===== src/rtl/usb4_ll_pkg.sv =====
// Shared types and constants for the USB4 lane link controller:
// link states, config-space map and scrambler polynomial/seed.
package usb4_ll_pkg;

    typedef enum logic [1:0] {
        ST_DISABLED = 2'd0,
        ST_CLD      = 2'd1,
        ST_TRAINING = 2'd2,
        ST_CL0      = 2'd3
    } ll_state_e;

    typedef struct packed {
        logic      sbrx;
        logic      cl0;
        ll_state_e state;
    } status_t;

    localparam logic [7:0] ADDR_ID     = 8'h00;
    localparam logic [7:0] ADDR_CTRL   = 8'h04;
    localparam logic [7:0] ADDR_STATUS = 8'h08;

    localparam int          LFSR_W   = 23;
    // x^23+x^21+x^16+x^8+x^5+x^2+1 as taps on state bits 22,20,15,7,4,1
    localparam logic [22:0] SCR_TAPS = 23'h508092;
    localparam logic [22:0] SCR_SEED = 23'h1DBFBC;

    function automatic logic [22:0] lfsr_step(input logic [22:0] s);
        return {s[21:0], ^(s & SCR_TAPS)};
    endfunction

endpackage


===== src/rtl/usb4_lane_link_ctrl_if.sv =====
// Config-space access bus between the host side and the link controller.
interface usb4_lane_link_ctrl_if;
    logic        c_read;
    logic        c_write;
    logic [7:0]  c_address;
    logic [31:0] c_data_in;
    logic [31:0] c_data_out;

    modport master (output c_read, c_write, c_address, c_data_in, input c_data_out);
    modport slave  (input c_read, c_write, c_address, c_data_in, output c_data_out);
endinterface


===== src/rtl/usb4_byte_scrambler.sv =====
// Additive byte scrambler: 23-bit Fibonacci LFSR, 8 keystream bits per byte, LSB first.
module usb4_byte_scrambler
    import usb4_ll_pkg::*;
(
    input  logic       clk,
    input  logic       rst,
    input  logic       load,
    input  logic       advance,
    input  logic [7:0] din,
    output logic [7:0] dout
);
    logic [LFSR_W-1:0] lfsr, lfsr_adv;
    logic [7:0]        ks;

    always_comb begin
        lfsr_adv = lfsr;
        ks       = '0;
        for (int b = 0; b < 8; b++) begin
            ks[b]    = lfsr_adv[LFSR_W-1];
            lfsr_adv = lfsr_step(lfsr_adv);
        end
    end

    assign dout = din ^ ks;

    always_ff @(posedge clk) begin
        if (rst || load) lfsr <= SCR_SEED;
        else if (advance) lfsr <= lfsr_adv;
    end
endmodule


===== src/rtl/usb4_lane_link_ctrl.sv =====
// Two-lane USB4 logical-layer core: sideband bring-up, lane training, CL0
// striping with scrambling, and a small config register file.
module usb4_lane_link_ctrl
    import usb4_ll_pkg::*;
#(
    parameter logic [7:0]  TS_BYTE     = 8'h4A,
    parameter int          TS_COUNT    = 16,
    parameter int          SB_DEBOUNCE = 8,
    parameter logic [31:0] DEV_ID      = 32'h5553_4234
) (
    input  logic                 local_clk,
    input  logic                 rst,
    input  logic                 lane_disable,
    usb4_lane_link_ctrl_if.slave cfg,
    input  logic [15:0]          transport_layer_data_in,
    output logic [15:0]          transport_layer_data_out,
    output logic                 transport_data_flag,
    input  logic [7:0]           lane_0_rx_i,
    input  logic [7:0]           lane_1_rx_i,
    input  logic                 enable_deser,
    input  logic                 sbrx,
    output logic                 sbtx,
    output logic [7:0]           lane_0_tx_o,
    output logic [7:0]           lane_1_tx_o,
    output logic                 enable_scr,
    output logic                 cl0_s
);
    localparam int NUM_LANES = 2;
    localparam int TW        = $clog2(TS_COUNT + 1);
    localparam int DW        = $clog2(SB_DEBOUNCE + 1);

    ll_state_e                    state, state_nxt;
    logic                         sw_disable, retrain, in_cl0, rx_take, scr_load;
    logic [DW-1:0]                sb_cnt;
    logic [NUM_LANES-1:0][7:0]    rx_lane, tx_plain, tx_scr, rx_descr, tx_lane;
    logic [NUM_LANES-1:0]         ts_done;
    logic [31:0]                  rdata;
    status_t                      st;
    logic                         cfg_unused;

    // Retrain is a decoded write strobe, so it never holds state and reads back 0.
    assign retrain    = cfg.c_write && (cfg.c_address == ADDR_CTRL) && cfg.c_data_in[1];
    assign cfg_unused = ^cfg.c_data_in[31:2];
    assign rx_lane    = {lane_1_rx_i, lane_0_rx_i};
    assign tx_plain   = transport_layer_data_in;
    assign in_cl0     = (state == ST_CL0);
    assign rx_take    = in_cl0 && enable_deser;
    assign scr_load   = (state == ST_TRAINING) && (state_nxt == ST_CL0);
    assign lane_0_tx_o = tx_lane[0];
    assign lane_1_tx_o = tx_lane[1];

    always_comb begin
        state_nxt = state;
        if (lane_disable || sw_disable) state_nxt = ST_DISABLED;
        else begin
            case (state)
                ST_DISABLED: state_nxt = ST_CLD;
                ST_CLD:      if (sbrx && sb_cnt == DW'(SB_DEBOUNCE - 1)) state_nxt = ST_TRAINING;
                ST_TRAINING: if (!sbrx) state_nxt = ST_CLD;
                             else if (&ts_done) state_nxt = ST_CL0;
                ST_CL0:      if (!sbrx) state_nxt = ST_CLD;
                             else if (retrain) state_nxt = ST_TRAINING;
                default:     state_nxt = ST_DISABLED;
            endcase
        end
    end

    always_ff @(posedge local_clk) begin
        if (rst) begin
            state      <= ST_DISABLED;
            sbtx       <= 1'b0;
            cl0_s      <= 1'b0;
            enable_scr <= 1'b0;
            sb_cnt     <= '0;
        end else begin
            state      <= state_nxt;
            sbtx       <= (state_nxt != ST_DISABLED);
            cl0_s      <= (state_nxt == ST_CL0);
            enable_scr <= (state_nxt == ST_CL0);
            if (state == ST_CLD && state_nxt == ST_CLD && sbrx) sb_cnt <= sb_cnt + 1'b1;
            else sb_cnt <= '0;
        end
    end

    for (genvar i = 0; i < NUM_LANES; i++) begin : g_lane
        logic [TW-1:0] cnt;
        logic [7:0]    tx_q;

        usb4_byte_scrambler u_tx (
            .clk(local_clk), .rst(rst), .load(scr_load), .advance(in_cl0),
            .din(tx_plain[i]), .dout(tx_scr[i])
        );
        usb4_byte_scrambler u_rx (
            .clk(local_clk), .rst(rst), .load(scr_load), .advance(rx_take),
            .din(rx_lane[i]), .dout(rx_descr[i])
        );

        assign ts_done[i] = (cnt == TW'(TS_COUNT));
        assign tx_lane[i] = tx_q;

        // Counters only live in TRAINING, which also clears them on a retrain.
        always_ff @(posedge local_clk) begin
            if (rst || state != ST_TRAINING) cnt <= '0;
            else if (enable_deser) begin
                if (rx_lane[i] != TS_BYTE) cnt <= '0;
                else if (!ts_done[i]) cnt <= cnt + 1'b1;
            end

            if (rst) tx_q <= '0;
            else begin
                case (state)
                    ST_TRAINING: tx_q <= TS_BYTE;
                    ST_CL0:      tx_q <= tx_scr[i];
                    default:     tx_q <= '0;
                endcase
            end
        end
    end

    always_ff @(posedge local_clk) begin
        if (rst) begin
            transport_layer_data_out <= '0;
            transport_data_flag      <= 1'b0;
        end else begin
            transport_data_flag <= rx_take;
            if (rx_take) transport_layer_data_out <= rx_descr;
        end
    end

    assign st = '{sbrx: sbrx, cl0: cl0_s, state: state};

    always_comb begin
        rdata = '0;
        case (cfg.c_address)
            ADDR_ID:     rdata = DEV_ID;
            ADDR_CTRL:   rdata = {31'b0, sw_disable};
            ADDR_STATUS: rdata = 32'(st);
            default:     rdata = '0;
        endcase
    end

    always_ff @(posedge local_clk) begin
        if (rst) begin
            sw_disable     <= 1'b0;
            cfg.c_data_out <= '0;
        end else begin
            if (cfg.c_read) cfg.c_data_out <= rdata;
            if (cfg.c_write && cfg.c_address == ADDR_CTRL) sw_disable <= cfg.c_data_in[0];
        end
    end
endmodule


===== src/flat_wrapper.sv =====
// flat-port wrapper written by rule: the top's interface ports become plain ports
module usb4_lane_link_ctrl_flat import usb4_ll_pkg::*;
#(
    parameter logic [7:0]  TS_BYTE     = 8'h4A,
    parameter int          TS_COUNT    = 16,
    parameter int          SB_DEBOUNCE = 8,
    parameter logic [31:0] DEV_ID      = 32'h5553_4234
)
  (local_clk, rst, lane_disable, transport_layer_data_in, transport_layer_data_out, transport_data_flag, lane_0_rx_i, lane_1_rx_i, enable_deser, sbrx, sbtx, lane_0_tx_o, lane_1_tx_o, enable_scr, cl0_s, cfg_c_read, cfg_c_write, cfg_c_address, cfg_c_data_in, cfg_c_data_out);
  usb4_lane_link_ctrl_if cfg_i ();
  input  logic local_clk;
  input  logic rst;
  input  logic lane_disable;
  input  logic [15:0] transport_layer_data_in;
  output logic [15:0] transport_layer_data_out;
  output logic transport_data_flag;
  input  logic [7:0] lane_0_rx_i;
  input  logic [7:0] lane_1_rx_i;
  input  logic enable_deser;
  input  logic sbrx;
  output logic sbtx;
  output logic [7:0] lane_0_tx_o;
  output logic [7:0] lane_1_tx_o;
  output logic enable_scr;
  output logic cl0_s;
  input wire logic [$bits(cfg_i.c_read)-1:0] cfg_c_read;
  input wire logic [$bits(cfg_i.c_write)-1:0] cfg_c_write;
  input wire logic [$bits(cfg_i.c_address)-1:0] cfg_c_address;
  input wire logic [$bits(cfg_i.c_data_in)-1:0] cfg_c_data_in;
  output wire logic [$bits(cfg_i.c_data_out)-1:0] cfg_c_data_out;
  assign cfg_i.c_read = cfg_c_read;
  assign cfg_i.c_write = cfg_c_write;
  assign cfg_i.c_address = cfg_c_address;
  assign cfg_i.c_data_in = cfg_c_data_in;
  assign cfg_c_data_out = cfg_i.c_data_out;
  usb4_lane_link_ctrl #(.TS_BYTE(TS_BYTE), .TS_COUNT(TS_COUNT), .SB_DEBOUNCE(SB_DEBOUNCE), .DEV_ID(DEV_ID)) u_core (.local_clk(local_clk), .rst(rst), .lane_disable(lane_disable), .cfg(cfg_i), .transport_layer_data_in(transport_layer_data_in), .transport_layer_data_out(transport_layer_data_out), .transport_data_flag(transport_data_flag), .lane_0_rx_i(lane_0_rx_i), .lane_1_rx_i(lane_1_rx_i), .enable_deser(enable_deser), .sbrx(sbrx), .sbtx(sbtx), .lane_0_tx_o(lane_0_tx_o), .lane_1_tx_o(lane_1_tx_o), .enable_scr(enable_scr), .cl0_s(cl0_s));
endmodule

===== config.mk =====
export PLATFORM = ihp-sg13g2
export DESIGN_NAME = usb4_lane_link_ctrl_flat
export DESIGN_NICKNAME = d
export VERILOG_FILES = /design/src/rtl/usb4_ll_pkg.sv /design/src/rtl/usb4_lane_link_ctrl_if.sv /design/src/rtl/usb4_byte_scrambler.sv /design/src/rtl/usb4_lane_link_ctrl.sv /design/src/flat_wrapper.sv
export SDC_FILE = /design/constraint.sdc
export NUM_CORES = 1
export LEC_CHECK = 0
export ABC_AREA = 1
export BUFFER_PORTS_ARGS = -buffer_cell sg13g2_buf_2
export CORE_MARGIN = 20
export CORE_UTILIZATION = 30
export DETAILED_ROUTE_END_ITERATION = 10
export GPL_ROUTABILITY_DRIVEN = 0
export PLACE_DENSITY = 0.58
export REMOVE_ABC_BUFFERS = 1
export SLEW_MARGIN = 10
export SYNTH_ARGS = -nofsm -noshare
export SYNTH_HDL_FRONTEND = slang
export SYNTH_SLANG_ARGS = --single-unit

===== constraint.sdc =====
create_clock -name local_clk -period 2.5 [get_ports local_clk]
set_clock_uncertainty 0.05 [all_clocks]
set_input_delay 0.75 -clock local_clk [delete_from_list [all_inputs] [get_ports local_clk]]
set_output_delay 0.75 -clock local_clk [all_outputs]
set_load 0.005 [all_outputs]

# Yosys cells after proc, flatten, opt, wreduce, memory -nomap -nowiden
# Index checks and enable logic that the tools add are counted.
[totals] reg_bits=176 out_inout_bits=68
[classes] bitwise=5 reduce_logical=49 eq_ne=15 add_sub_neg=3 n_mux=14
[op_table] op="$reduce_xor 23->1" count=32
[op_table] op="$pmux 31 s3" count=1
[op_table] op="$pmux 8 s2" count=2
[op_table] op="$xor 8x8->8" count=4
[op_table] op="$mux 5" count=4
[op_table] op="$ne 8x7->1 const B" count=2
[op_table] op="$mux 2" count=6
[op_table] op="$add 5x1->5 const B" count=2
[op_table] op="$eq 5x5->1 const B" count=2
[op_table] op="$eq 8x3->1 const B" count=1
[op_table] op="$eq 8x4->1 const B" count=1
[op_table] op="$logic_not 8->1" count=1
[op_table] op="$pmux 2 s4" count=1
[op_table] op="$logic_and 1x1->1" count=7
[op_table] op="$eq 2x2->1 const B" count=3
[op_table] op="$ne 2x2->1 const B" count=3
[op_table] op="$reduce_and 2->1" count=3
[op_table] op="$add 4x1->4 const B" count=1
[op_table] op="$eq 2x1->1 const B" count=2
[op_table] op="$eq 4x3->1 const B" count=1
[op_table] op="$logic_or 1x1->1" count=3
[op_table] op="$logic_not 2->1" count=1
[op_table] op="$reduce_bool 2->1" count=1
[op_table] op="$reduce_or 2->1" count=1
[op_table] op="$not 1->1" count=1

# Logic depth before layout (Yosys ltp)
# Gate-level depths: netlist of run 1.
[logic_depth] depth_word=12 mapped_depth=18

# By module
# A second synthesis of run 1 with hierarchy kept.
[unflattened] hier_cells=1038 area_unflattened_um2=15507.7
[modules_own_cells] module="usb4_byte_scrambler" n_inst=4 area_per_inst_um2=2652.7 seq_area_each_um2=1126.7 cells_each=181
[modules_own_cells] module="usb4_lane_link_ctrl" n_inst=1 area_per_inst_um2=4897.1 seq_area_each_um2=2792.4 cells_each=314

# Least setup slack after synthesis of run 1
# OpenSTA, ideal clock, no wires.
[synth_timing] path_kind="input -> register" startpoint="input cfg_c_address[0]" endpoint="register u_core.g_lane[1].u_tx.lfsr[4]" slack_ps=605 cell_stages=12 setup_ps=125 arrival_time_ps=1720 cell_sequence="or2_1 nor4_2 nand2_1 o21ai_1 nand2_1 nand4_1 nand2_1 buf_4 inv_2 buf_8 buf_8 nand3_1"
[synth_via] elab_chain_len=10
[synth_lines] item="start: declaration" line_no="flat_wrapper.sv:28" text="input wire logic [$bits(cfg_i.c_address)-1:0] cfg_c_address;"
[synth_lines] item="$eq 8x3->1" line_no="usb4_lane_link_ctrl.sv:42" text="assign retrain = cfg.c_write && (cfg.c_address == ADDR_CTRL) && cfg.c_data_in[1];"
[synth_lines] item="$logic_and 1x1->1 (2 in a row)" line_no="usb4_lane_link_ctrl.sv:42"
[synth_lines] item="$mux 2" line_no="usb4_lane_link_ctrl.sv:62" text="else if (retrain) state_nxt = ST_TRAINING;"
[synth_lines] item="$mux 2" line_no="usb4_lane_link_ctrl.sv:61" text="ST_CL0: if (!sbrx) state_nxt = ST_CLD;"
[synth_lines] item="$pmux 2 s4" line_no="usb4_lane_link_ctrl.sv:56" text="case (state)"
[synth_lines] item="$mux 2" line_no="usb4_lane_link_ctrl.sv:54" text="if (lane_disable || sw_disable) state_nxt = ST_DISABLED;"
[synth_lines] item="$eq 2x2->1" line_no="usb4_lane_link_ctrl.sv:48" text="assign scr_load = (state == ST_TRAINING) && (state_nxt == ST_CL0);"
[synth_lines] item="$logic_and 1x1->1" line_no="usb4_lane_link_ctrl.sv:48"
[synth_lines] item="$logic_or 1x1->1" line_no="usb4_byte_scrambler.sv:27" text="if (rst || load) lfsr <= SCR_SEED;"
[synth_lines] item="end signal: assignment" line_no="usb4_byte_scrambler.sv:28" text="else if (advance) lfsr <= lfsr_adv;"
[synth_lines] item="end: declaration" line_no="usb4_byte_scrambler.sv:12" text="logic [LFSR_W-1:0] lfsr, lfsr_adv;"
# Every way passes these cells.
# A chain may end at the register's enable or synchronous reset.

# Final worst setup path of run 1
[layout_timing] startpoint="input cfg_c_address[6]" endpoint="register u_core.g_lane[0].u_rx.lfsr[3]"
[layout_via] elab_chain_len=10
[layout_lines] item="$eq 8x3->1" line_no="usb4_lane_link_ctrl.sv:42"
[layout_lines] item="$logic_and 1x1->1 (2 in a row)" line_no="usb4_lane_link_ctrl.sv:42"
[layout_lines] item="$mux 2" line_no="usb4_lane_link_ctrl.sv:62"
[layout_lines] item="$mux 2" line_no="usb4_lane_link_ctrl.sv:61"
[layout_lines] item="$pmux 2 s4" line_no="usb4_lane_link_ctrl.sv:56"
[layout_lines] item="$mux 2" line_no="usb4_lane_link_ctrl.sv:54"
[layout_lines] item="$eq 2x2->1" line_no="usb4_lane_link_ctrl.sv:48"
[layout_lines] item="$logic_and 1x1->1" line_no="usb4_lane_link_ctrl.sv:48"
[layout_lines] item="$logic_or 1x1->1" line_no="usb4_byte_scrambler.sv:27"
[layout_lines] item="end signal: assignment" line_no="usb4_byte_scrambler.sv:28"
[layout_lines] item="end: declaration" line_no="usb4_byte_scrambler.sv:12"
# Every way passes these cells.

==> run summary, run 1 <==
Post-DR wirelength/cell - 21.28 µm
Max-fanout violation count - 1
Crit-path slowest cell - buf_1
Slew Limit Fails - 0
Post-route ant nets - 0
YS warnings - 1
CTS sink count - 149
Worst-margin pin slew - 378.5 ps
Vias in the first global route - 6988
Critical path's top delay family - simple AND/OR/NAND/NOR gates
Synth top area cells - dfrbpq_1 47%, xnor2_1 11%, nand2_1 10%
FF-to-FF path depth - 9
Yosys reg bits - 149
Number of CTS-inserted buffers - 49
Core box area - 50960 µm²
Core Rows - 59
DRC viols - 0
CP Launch Type - input port
Max Root-Sink Buffers - 3
Post-synthesis cell area - 15690 µm²
Multi-input gate area - 7091 µm²
Pin count of the biggest net entering global routing - 17
Fin. Hold Viols - 0
CTS tree - built
Worst skew pair latency - 370 ps
Final core utilization - 0.3716
Crit path required time - 2690 ps
Most frequent CP cell - nand2_1
Top Ports - 147
Grt ovf - 0
Reg2Reg Setup Slack - 740 ps
Xor and xnor fraction of the mapped netlist area - 0.1406
Tmin final - 1994 ps
Final wirelength - 28460 µm
CP Class - in -> reg
P&R area growth vs syn - 20.66%
DR iter-0 viols - 248
Most frequent cell after synthesis - nand2_1
Synth unique cells - 31
Synth top area share - 0.4651
Simple-Gate Fraction of Synth Area - 0.2218
DP HPWL - 22260 µm
TritonRoute pass-1 iters - 5
Crit. End Element - flip-flop
Beginning of the critical path - cfg_c_address[6]
Clk pin slew, worst setup/hold paths - 30 ps
Critical Path End - u_core.g_lane[0].u_rx.lfsr[3]
Number of port buffers - 100
Cell taking the most area after synthesis - dfrbpq_1
Clk root buf - buf_8
Status - finished with violations
RSZ-0062 raised after global routing - false
Fillers - 3266
Vias - 6781
Cts hold-fix bufs - 0
Worst Hold Class - reg -> reg
Cts repair resizes - 0
Largest family of logic cells by synthesized area - simple AND/OR/NAND/NOR gates
Antenna cells - 0
Max-Cap Viols - 0
Synth cell count leaders - 219 x nand2_1, 149 x dfrbpq_1, 119 x xnor2_1, 108 x a21oi_1, 82 x nor2_1
Failing checks - max-fanout violations
Initial antenna violation count - 0
Well Taps - 0
Via density per instance - 5.072
Maximum VDD drop - 0.008127 V
Fmax - 0.5015 GHz
Hold slack - 222.7 ps
Depth of the CTS H-tree - 5
Tot GR Track Use - 0.05262
Chip Height - 268.7 µm
Sequential share of the synthesized area - 0.4651
Pwr Density - 316.4 nW/µm²
Arrival time worst endpoint - 2190 ps
Post-CTS Setup Bufs - 0
Compound-Gate Fraction of Synth Area - 0.08949
Endpoints failing setup - 0
Nets - 1407
Die Wd - 268.7 µm
Worst-path cell chain - buf_2 > nor2_1 > nand2_1 > nor4_2 > nand2_1 > o21ai_1 > nand2_1 > nand4_1 > nand2_1 > buf_2 > buf_1 > a21oi_1 > o21ai_1
Slew HR - 0.8490
CP bufs+invs - 3
Top_reg_cell synth - dfrbpq_1
Fin crit share - 0.7975
First-pass GRT wire length - 44880 µm
Levels on crit path - 13
Die area - 72210 µm²
Register area - 7299 µm²
Cell count after synthesis - 1040
Slowest stage delay, CP - 180 ps
Share of cells above drive strength 1 - 0.1451
RR Startpoint - u_core.state[1]
Initial Util - 0.3080
Mux cell area share after synthesis - 0
Cell leakage power - 2096 nW
Capturing point of the worst reg2reg path - u_core.g_lane[1].u_tx.lfsr[16]
CP max FO - 8
Avg Cell Area, Syn - 15.09 µm²
per-layer routing:
layer | share of wire | track usage | routed length (µm)
Metal5 | 0 | 0 | 0
Metal3 | 0.46 | 0.08782 | 13030
Metal4 | 0.025 | 0 | 699
Metal2 | 0.52 | 0.1265 | 14730
where the power goes:
group	switching, mW	total, mW	internal [mW]
Sequential	0.00255	3.09	3.09
Combinational	0.0824	0.132	0.0492
Clock	0.860	2.77	1.91
area by class of cell:
class | count | area share
clock inverter | 11 | 0.003162
timing repair buffer | 154 | 0.07340
clock buffer | 49 | 0.07944
multi-input combinational | 737 | 0.3745
sequential | 149 | 0.3855
tie | 165 | 0.06324
inverter | 72 | 0.02079
stage by stage:
stage                     setup TNS [ps]  setup slack, ps  power [mW]  area [µm²]  cells
after floorplan                  -105320            -1971       3.170       15980   1123
final                                  0            506.2       5.991       18940   1337
after CTS                              0            508.0       6.039       18940   1337
after global routing                   0            395.7       6.172       18940   1337
after global placement                 0            123.7       3.241       17370   1277
after detailed placement               0            110.6       3.242       17370   1277
cell usage in the layout, fill, tap and decap left out:
cell type / n
nand3b_1: 3
or2_1: 1
tielo: 16
buf_2: 105
inv_2: 1
nand2_1: 219
nor4_2: 1
nor2_1: 82
nor2_2: 3
a221oi_1: 1
nand3_1: 60
buf_8: 38
nor2b_2: 2
nand2b_2: 4
nor4_1: 3
buf_16: 16
nand2_2: 24
and2_1: 3
inv_1: 82
buf_1: 44
nor2b_1: 3
tiehi: 149
nand4_1: 5
o21ai_1: 44
a21oi_1: 108
a22oi_1: 1
nand2b_1: 10
nor3_1: 8
xnor2_1: 119
dfrbpq_1: 149
xor2_1: 33
state kept, by name (all words and copies together) (netlist names):
name                             cells
u_core.state                         2
u_core.enable_scr                    1
u_core.transport_data_flag           1
u_core.cfg.c_data_out                5
u_core.g_lane.cnt                   10
u_core.g_lane.u_rx.lfsr             46
u_core.sbtx                          1
u_core.transport_layer_data_out     16
u_core.sb_cnt                        4
u_core.lane_1_tx_o                   8
u_core.lane_0_tx_o                   8
u_core.g_lane.u_tx.lfsr             46
u_core.sw_disable                    1
cells by family after synthesis:
logic type | after synthesis
flip-flops | 149
AND/OR/NAND/NOR | 431
AO/OA/AOI/OAI | 154
other | 2
buffers and inverters | 152
XOR/XNOR | 152
how the worst min path moves through the flow:
stage	start	to	slack, ps	depth (start not counted)
2_1_floorplan	u_core.sb_cnt[0]	u_core.sb_cnt[0]	200	1
3_3_place_gp	u_core.sb_cnt[0]	u_core.sb_cnt[0]	210	1
3_5_place_dp	u_core.sb_cnt[0]	u_core.sb_cnt[0]	220	1
4_1_cts	u_core.sb_cnt[0]	u_core.sb_cnt[0]	230	1
5_1_grt	u_core.sb_cnt[0]	u_core.sb_cnt[0]	240	1
6_report	u_core.sb_cnt[0]	u_core.sb_cnt[0]	220	1
(Power assumes the default switching activity.)
==> inputs of run 2 (changes only) <==
PLACE_DENSITY = 0.59   (was 0.58)
clock period = 1.82 ns   (was 2.5 ns; I/O delays follow)
==> run 2 against run 1 <==
Net effect: the flow still finishes with violations (max-fanout violations); combinational power is 45% higher; cell area rose by 1.8%; non-clock buffer count is 24 higher; critical path depth stayed put; utilization up 0.66 points; worst hold slack got worse by 4.3 ps; sequential cell count did not move; critical path type is now reg -> reg.
==> run summary, run 2 (synthesis results as in run 1) <==
Post-DR wirelength/cell - 21.07 µm
Register area - 7299 µm²
Well Taps - 0
Failing checks - max-fanout violations
Grt ovf - 0
Hold slack - 218.4 ps
Most frequent CP cell - nand2_2
Vias in the first global route - 7256
Vias - 6862
Final wirelength - 28680 µm
Post-CTS Setup Bufs - 0
Core Rows - 59
DRC viols - 0
Antenna cells - 0
Via density per instance - 5.042
Cell leakage power - 2079 nW
DP HPWL - 22580 µm
First-pass GRT wire length - 45670 µm
Initial Util - 0.3080
Crit path required time - 2020 ps
Top Ports - 147
Die Wd - 268.7 µm
Tot GR Track Use - 0.05321
TritonRoute pass-1 iters - 4
Slowest stage delay, CP - 230 ps
Fillers - 3276
Max-Cap Viols - 0
CTS tree - built
Initial antenna violation count - 0
Endpoints failing setup - 0
CP Launch Type - flip-flop
Crit. End Element - flip-flop
Nets - 1431
Most common cell after layout, fill and taps aside - nand2_1
P&R area growth vs syn - 22.79%
Cts hold-fix bufs - 0
Die area - 72210 µm²
Worst skew pair latency - 370 ps
Worst-path cell chain - xnor2_1 > xor2_1 > nand2_1 > nand2_1 > nand2_2 > nand2_2 > xnor2_1 > nand2_2 > nand2_2 > xnor2_1 > nor2_1 > nor2_1 > nor2_1
CP Class - reg -> reg
Fin crit share - 0.9046
Arrival time worst endpoint - 1840 ps
Chip Height - 268.7 µm
Clk root buf - buf_8
Worst Hold Class - reg -> reg
Slew Limit Fails - 0
Max Root-Sink Buffers - 3
Worst-margin pin slew - 349.7 ps
Top Registers - u_core.g_lane.u_rx.lfsr (46), u_core.g_lane.u_tx.lfsr (46), u_core.transport_layer_data_out (16)
Post-route ant nets - 0
Core box area - 50960 µm²
DR iter-0 viols - 226
Depth of the CTS H-tree - 5
Max-fanout violation count - 1
Slew HR - 0.8605
Number of port buffers - 100
CP max FO - 4
Status - finished with violations
Multi-input gate area - 7091 µm²
Cts repair resizes - 0
Clk pin slew, worst setup/hold paths - 30 ps
Most frequent cells in the layout - 219 x nand2_1, 149 x dfrbpq_1, 149 x tiehi
Number of CTS-inserted buffers - 49
CTS sink count - 149
Post-DP Area - 17700 µm²
Share of cells above drive strength 1 - 0.1580
Fin. Hold Viols - 0
Final core utilization - 0.3782
Fmax - 0.6074 GHz
Cell area after layout - 19270 µm²
Maximum VDD drop - 0.008599 V
Crit-path slowest cell - dfrbpq_1
RSZ-0062 raised after global routing - false
Pin count of the biggest net entering global routing - 17
Pwr Density - 427.0 nW/µm²
Tmin final - 1646 ps
[run 2: final timing paths]
| kind | startpoint | end | slack (ps) | cells after the start |
|---|---|---|---|---|
| min | u_core.sb_cnt[0] | u_core.sb_cnt[0] | 220 | 1 |
| max | u_core.g_lane[0].u_rx.lfsr[0] | u_core.g_lane[0].u_rx.lfsr[0] | 170 | 13 |
| min reg2reg | u_core.sb_cnt[0] | u_core.sb_cnt[0] | 220 | 1 |
| max reg2reg | u_core.g_lane[0].u_rx.lfsr[0] | u_core.g_lane[0].u_rx.lfsr[0] | 170 | 13 |
[run 2: power by group]
group	total (mW)	internal, mW	switching (mW)
sequential	4.24	4.24	0.00346
combinational	0.192	0.0758	0.116
clock	3.79	2.62	1.17
total	8.23	6.94	1.29
[run 2: critical path: cells and delay by family, from the launching register on]
family / cells / cell delay (ps)
and+or+nand+nor: 9 / 580
DFF: 1 / 230
xor gates and xnor gates: 4 / 650
[run 2: layer usage]
metal   GRT usage  share of wire  routed length, µm
Metal5          0              0                  0
Metal4          0         0.0057                163
Metal3    0.08895           0.46              13100
Metal2     0.1278           0.54              15420
[run 2: final cells by class]
type                       count  share of cell area
clock buffer                  49             0.07806
clock inverter                11            0.003107
inverter                      72             0.02043
multi-input combinational    737              0.3680
sequential                   149              0.3788
tie                          165             0.06215
timing repair buffer         178             0.08945
[run 2: metrics by stage]
stage          instances  TNS [ps]  worst slack, ps  power, mW
2_1_floorplan       1123   -186320            -2651      4.355
3_3_place_gp        1301     -5369           -124.0      4.463
3_5_place_dp        1301     -5152           -116.7      4.464
4_1_cts             1361         0            192.4      8.301
5_1_grt             1361         0            38.61      8.494
6_report            1361         0            173.6      8.228
==> inputs of run 3 (changes only) <==
--- a/config.mk
+++ b/config.mk
@@ -13,2 +13,3 @@
 export GPL_ROUTABILITY_DRIVEN = 0
+export GPL_TIMING_DRIVEN = 0
 export PLACE_DENSITY = 0.59
==> constraint.sdc (replaced) <==
create_clock -name local_clk -period 1.82 [get_ports local_clk]
set_clock_uncertainty 0.05 [all_clocks]
set_input_delay 0.364 -clock local_clk [delete_from_list [all_inputs] [get_ports local_clk]]
set_output_delay 0.364 -clock local_clk [all_outputs]
set_load 0.005 [all_outputs]
==> run 3 against run 2 <==
Net effect: highest routed layer unchanged; critical endpoint is now u_core.g_lane[1].u_rx.lfsr[1]; final cell count shrank 0.81%; non-clock buffer count shrank 11; the run still ends with max-fanout violations unresolved; register-to-register slack is essentially flat; first-iteration DRC count shrank 15%.
==> run summary, run 3 (synthesis results as in run 1) <==
Hold Path Cell Cnt - 2
Post-DP Area - 17340 µm²
Post-route ant nets - 0
Clk root buf - buf_8
TritonRoute pass-1 iters - 4
Slowest stage delay, CP - 170 ps
Share of cells above drive strength 1 - 0.1541
Tmin final - 1658 ps
Setup tns final - 0 ps
Max-fanout violation count - 1
Placed cells - 1285
Fmax - 0.6033 GHz
Slew Limit Fails - 0
Pwr Density - 431.4 nW/µm²
P&R area growth vs syn - 21.90%
Most frequent cells in the layout - 217 x nand2_1, 149 x tiehi, 148 x dfrbpq_1
Worst-path cell chain - buf_2 > nor2_1 > nand2_1 > nor4_2 > nand2_1 > o21ai_1 > nand2_1 > nand4_1 > nand2_2 > buf_8 > inv_4 > buf_8 > buf_4 > buf_4 > o21ai_1 > nor2_2
RR Startpoint - u_core.state[0]
Crit path required time - 2030 ps
Number of CTS-inserted buffers - 49
Core box area - 50960 µm²
Cell Count, Final, Fillers Out - 1350
Die area - 72210 µm²
Max-Cap Viols - 0
CP max FO - 8
FF-to-FF path depth - 13
CTS tree - built
Critical path's top delay family - simple AND/OR/NAND/NOR gates
Grt ovf - 0
Die Wd - 268.7 µm
Final core utilization - 0.3754
Well Taps - 0
Final wirelength - 30560 µm
Worst skew pair latency - 370 ps
Cts hold-fix bufs - 0
CP bufs+invs - 6
Cell leakage power - 2077 nW
Cell area after layout - 19130 µm²
Levels on crit path - 16
Via density per instance - 5.150
Crit-path slowest cell - nand2_1
Hold path start - lane_disable
Post-DR wirelength/cell - 22.64 µm
Worst Hold Class - in -> reg
CTS sink count - 149
Endpoints failing setup - 0
RSZ-0062 raised after global routing - false
Top Registers - u_core.g_lane.u_rx.lfsr (46), u_core.g_lane.u_tx.lfsr (46), u_core.transport_layer_data_out (16)
Tot GR Track Use - 0.05566
Vias in the first global route - 6983
Nets - 1420
Clk pin slew, worst setup/hold paths - 30 ps
Maximum VDD drop - 0.01085 V
Reg2Reg Setup Slack - 180 ps
Most frequent CP cell - nand2_1
Slew HR - 0.8213
Status - finished with violations
Fillers - 3307
Worst-margin pin slew - 448.1 ps
Core Rows - 59
Worst Hold End - u_core.sbtx
Most common cell after layout, fill and taps aside - nand2_1
Failing checks - max-fanout violations
Fin. Hold Viols - 0
Fin crit share - 0.9108
First-pass GRT wire length - 46910 µm
Arrival time worst endpoint - 1870 ps
Crit. End Element - flip-flop
Max Root-Sink Buffers - 3
Number of port buffers - 100
Initial antenna violation count - 0
DRC viols - 0
CP Launch Type - input port
Capturing point of the worst reg2reg path - u_core.g_lane[0].u_rx.lfsr[19]
Antenna cells - 0
Total Power - 8.252 mW
Pin count of the biggest net entering global routing - 17
Chip Height - 268.7 µm
DR iter-0 viols - 193
Depth of the CTS H-tree - 5
Vias - 6952
Initial Util - 0.3080
DP HPWL - 24000 µm
Register area - 7301 µm²
Multi-input gate area - 7098 µm²
Top Ports - 147
CP Class - in -> reg
[run 3: what timing repair did]
action | 4_1_cts | 5_1_grt
endpoints found under the hold margin | 0 | 0
setup buffers | 3 | 4
pin swaps | 1 | 2
cloned | 0 | 0
endpoints found under the setup margin | 120 | 60
resized for setup | 30 | 14
[run 3: layer usage]
metal   wire length (µm)  GRT usage  vias to the layer above
Metal1                 -          -                     3840
Metal2             16260     0.1345                     3037
Metal5                 0          0                        -
Metal3             13940    0.09171                       75
Metal4               355  0.0008327                        0
[run 3: worst max-delay path by stage]
| stage | from | end | slack (ps) |
|---|---|---|---|
| floorplan | u_core.state[0] | u_core.g_lane[1].u_rx.lfsr[0] | -2650 |
| global placement | u_core.state[0] | u_core.g_lane[0].u_rx.lfsr[19] | -5440 |
| detailed placement | u_core.state[0] | u_core.g_lane[1].u_rx.lfsr[1] | -1400 |
| CTS | u_core.state[0] | u_core.g_lane[1].u_tx.lfsr[0] | 3 |
| global route | u_core.g_lane[0].cnt[1] | u_core.g_lane[1].u_rx.lfsr[1] | 10 |
| finish | cfg_c_address[6] | u_core.g_lane[1].u_rx.lfsr[1] | 160 |
[run 3: cell type report]
class | instances | area share
Clock buffer | 49 | 0.07863
Inverter | 72 | 0.02106
Clock inverter | 11 | 0.003130
Timing Repair Buffer | 167 | 0.08186
Multi-Input combinational cell | 737 | 0.3711
Sequential cell | 149 | 0.3817
Tie cell | 165 | 0.06260
[run 3: worst register-to-register path: stages, from the launching register on]
cell and delay, ps:
dfrbpq_2 210, buf_16 90, nand2_2 80, buf_8 110
nor2_1 80, buf_4 130, buf_1 110, inv_1 70
buf_2 130, buf_2 140, buf_2 140, nor2_1 80
a21oi_1 50, nand2_1 50
[run 3: metrics by stage]
step | hold slack (ps) | setup slack [ps]
2_1_floorplan | 196.3 | -2651
3_3_place_gp | 210.4 | -5438
3_5_place_dp | 215.5 | -1396
4_1_cts | 77.50 | 3.133
5_1_grt | 85.01 | 13.98
6_report | 108.9 | 162.4
[run 3: power breakdown]
part / switching (mW) / internal, mW
sequential: 0.00322 / 4.24
clock: 1.19 / 2.62
combinational: 0.123 / 0.0738
total: 1.31 / 6.94
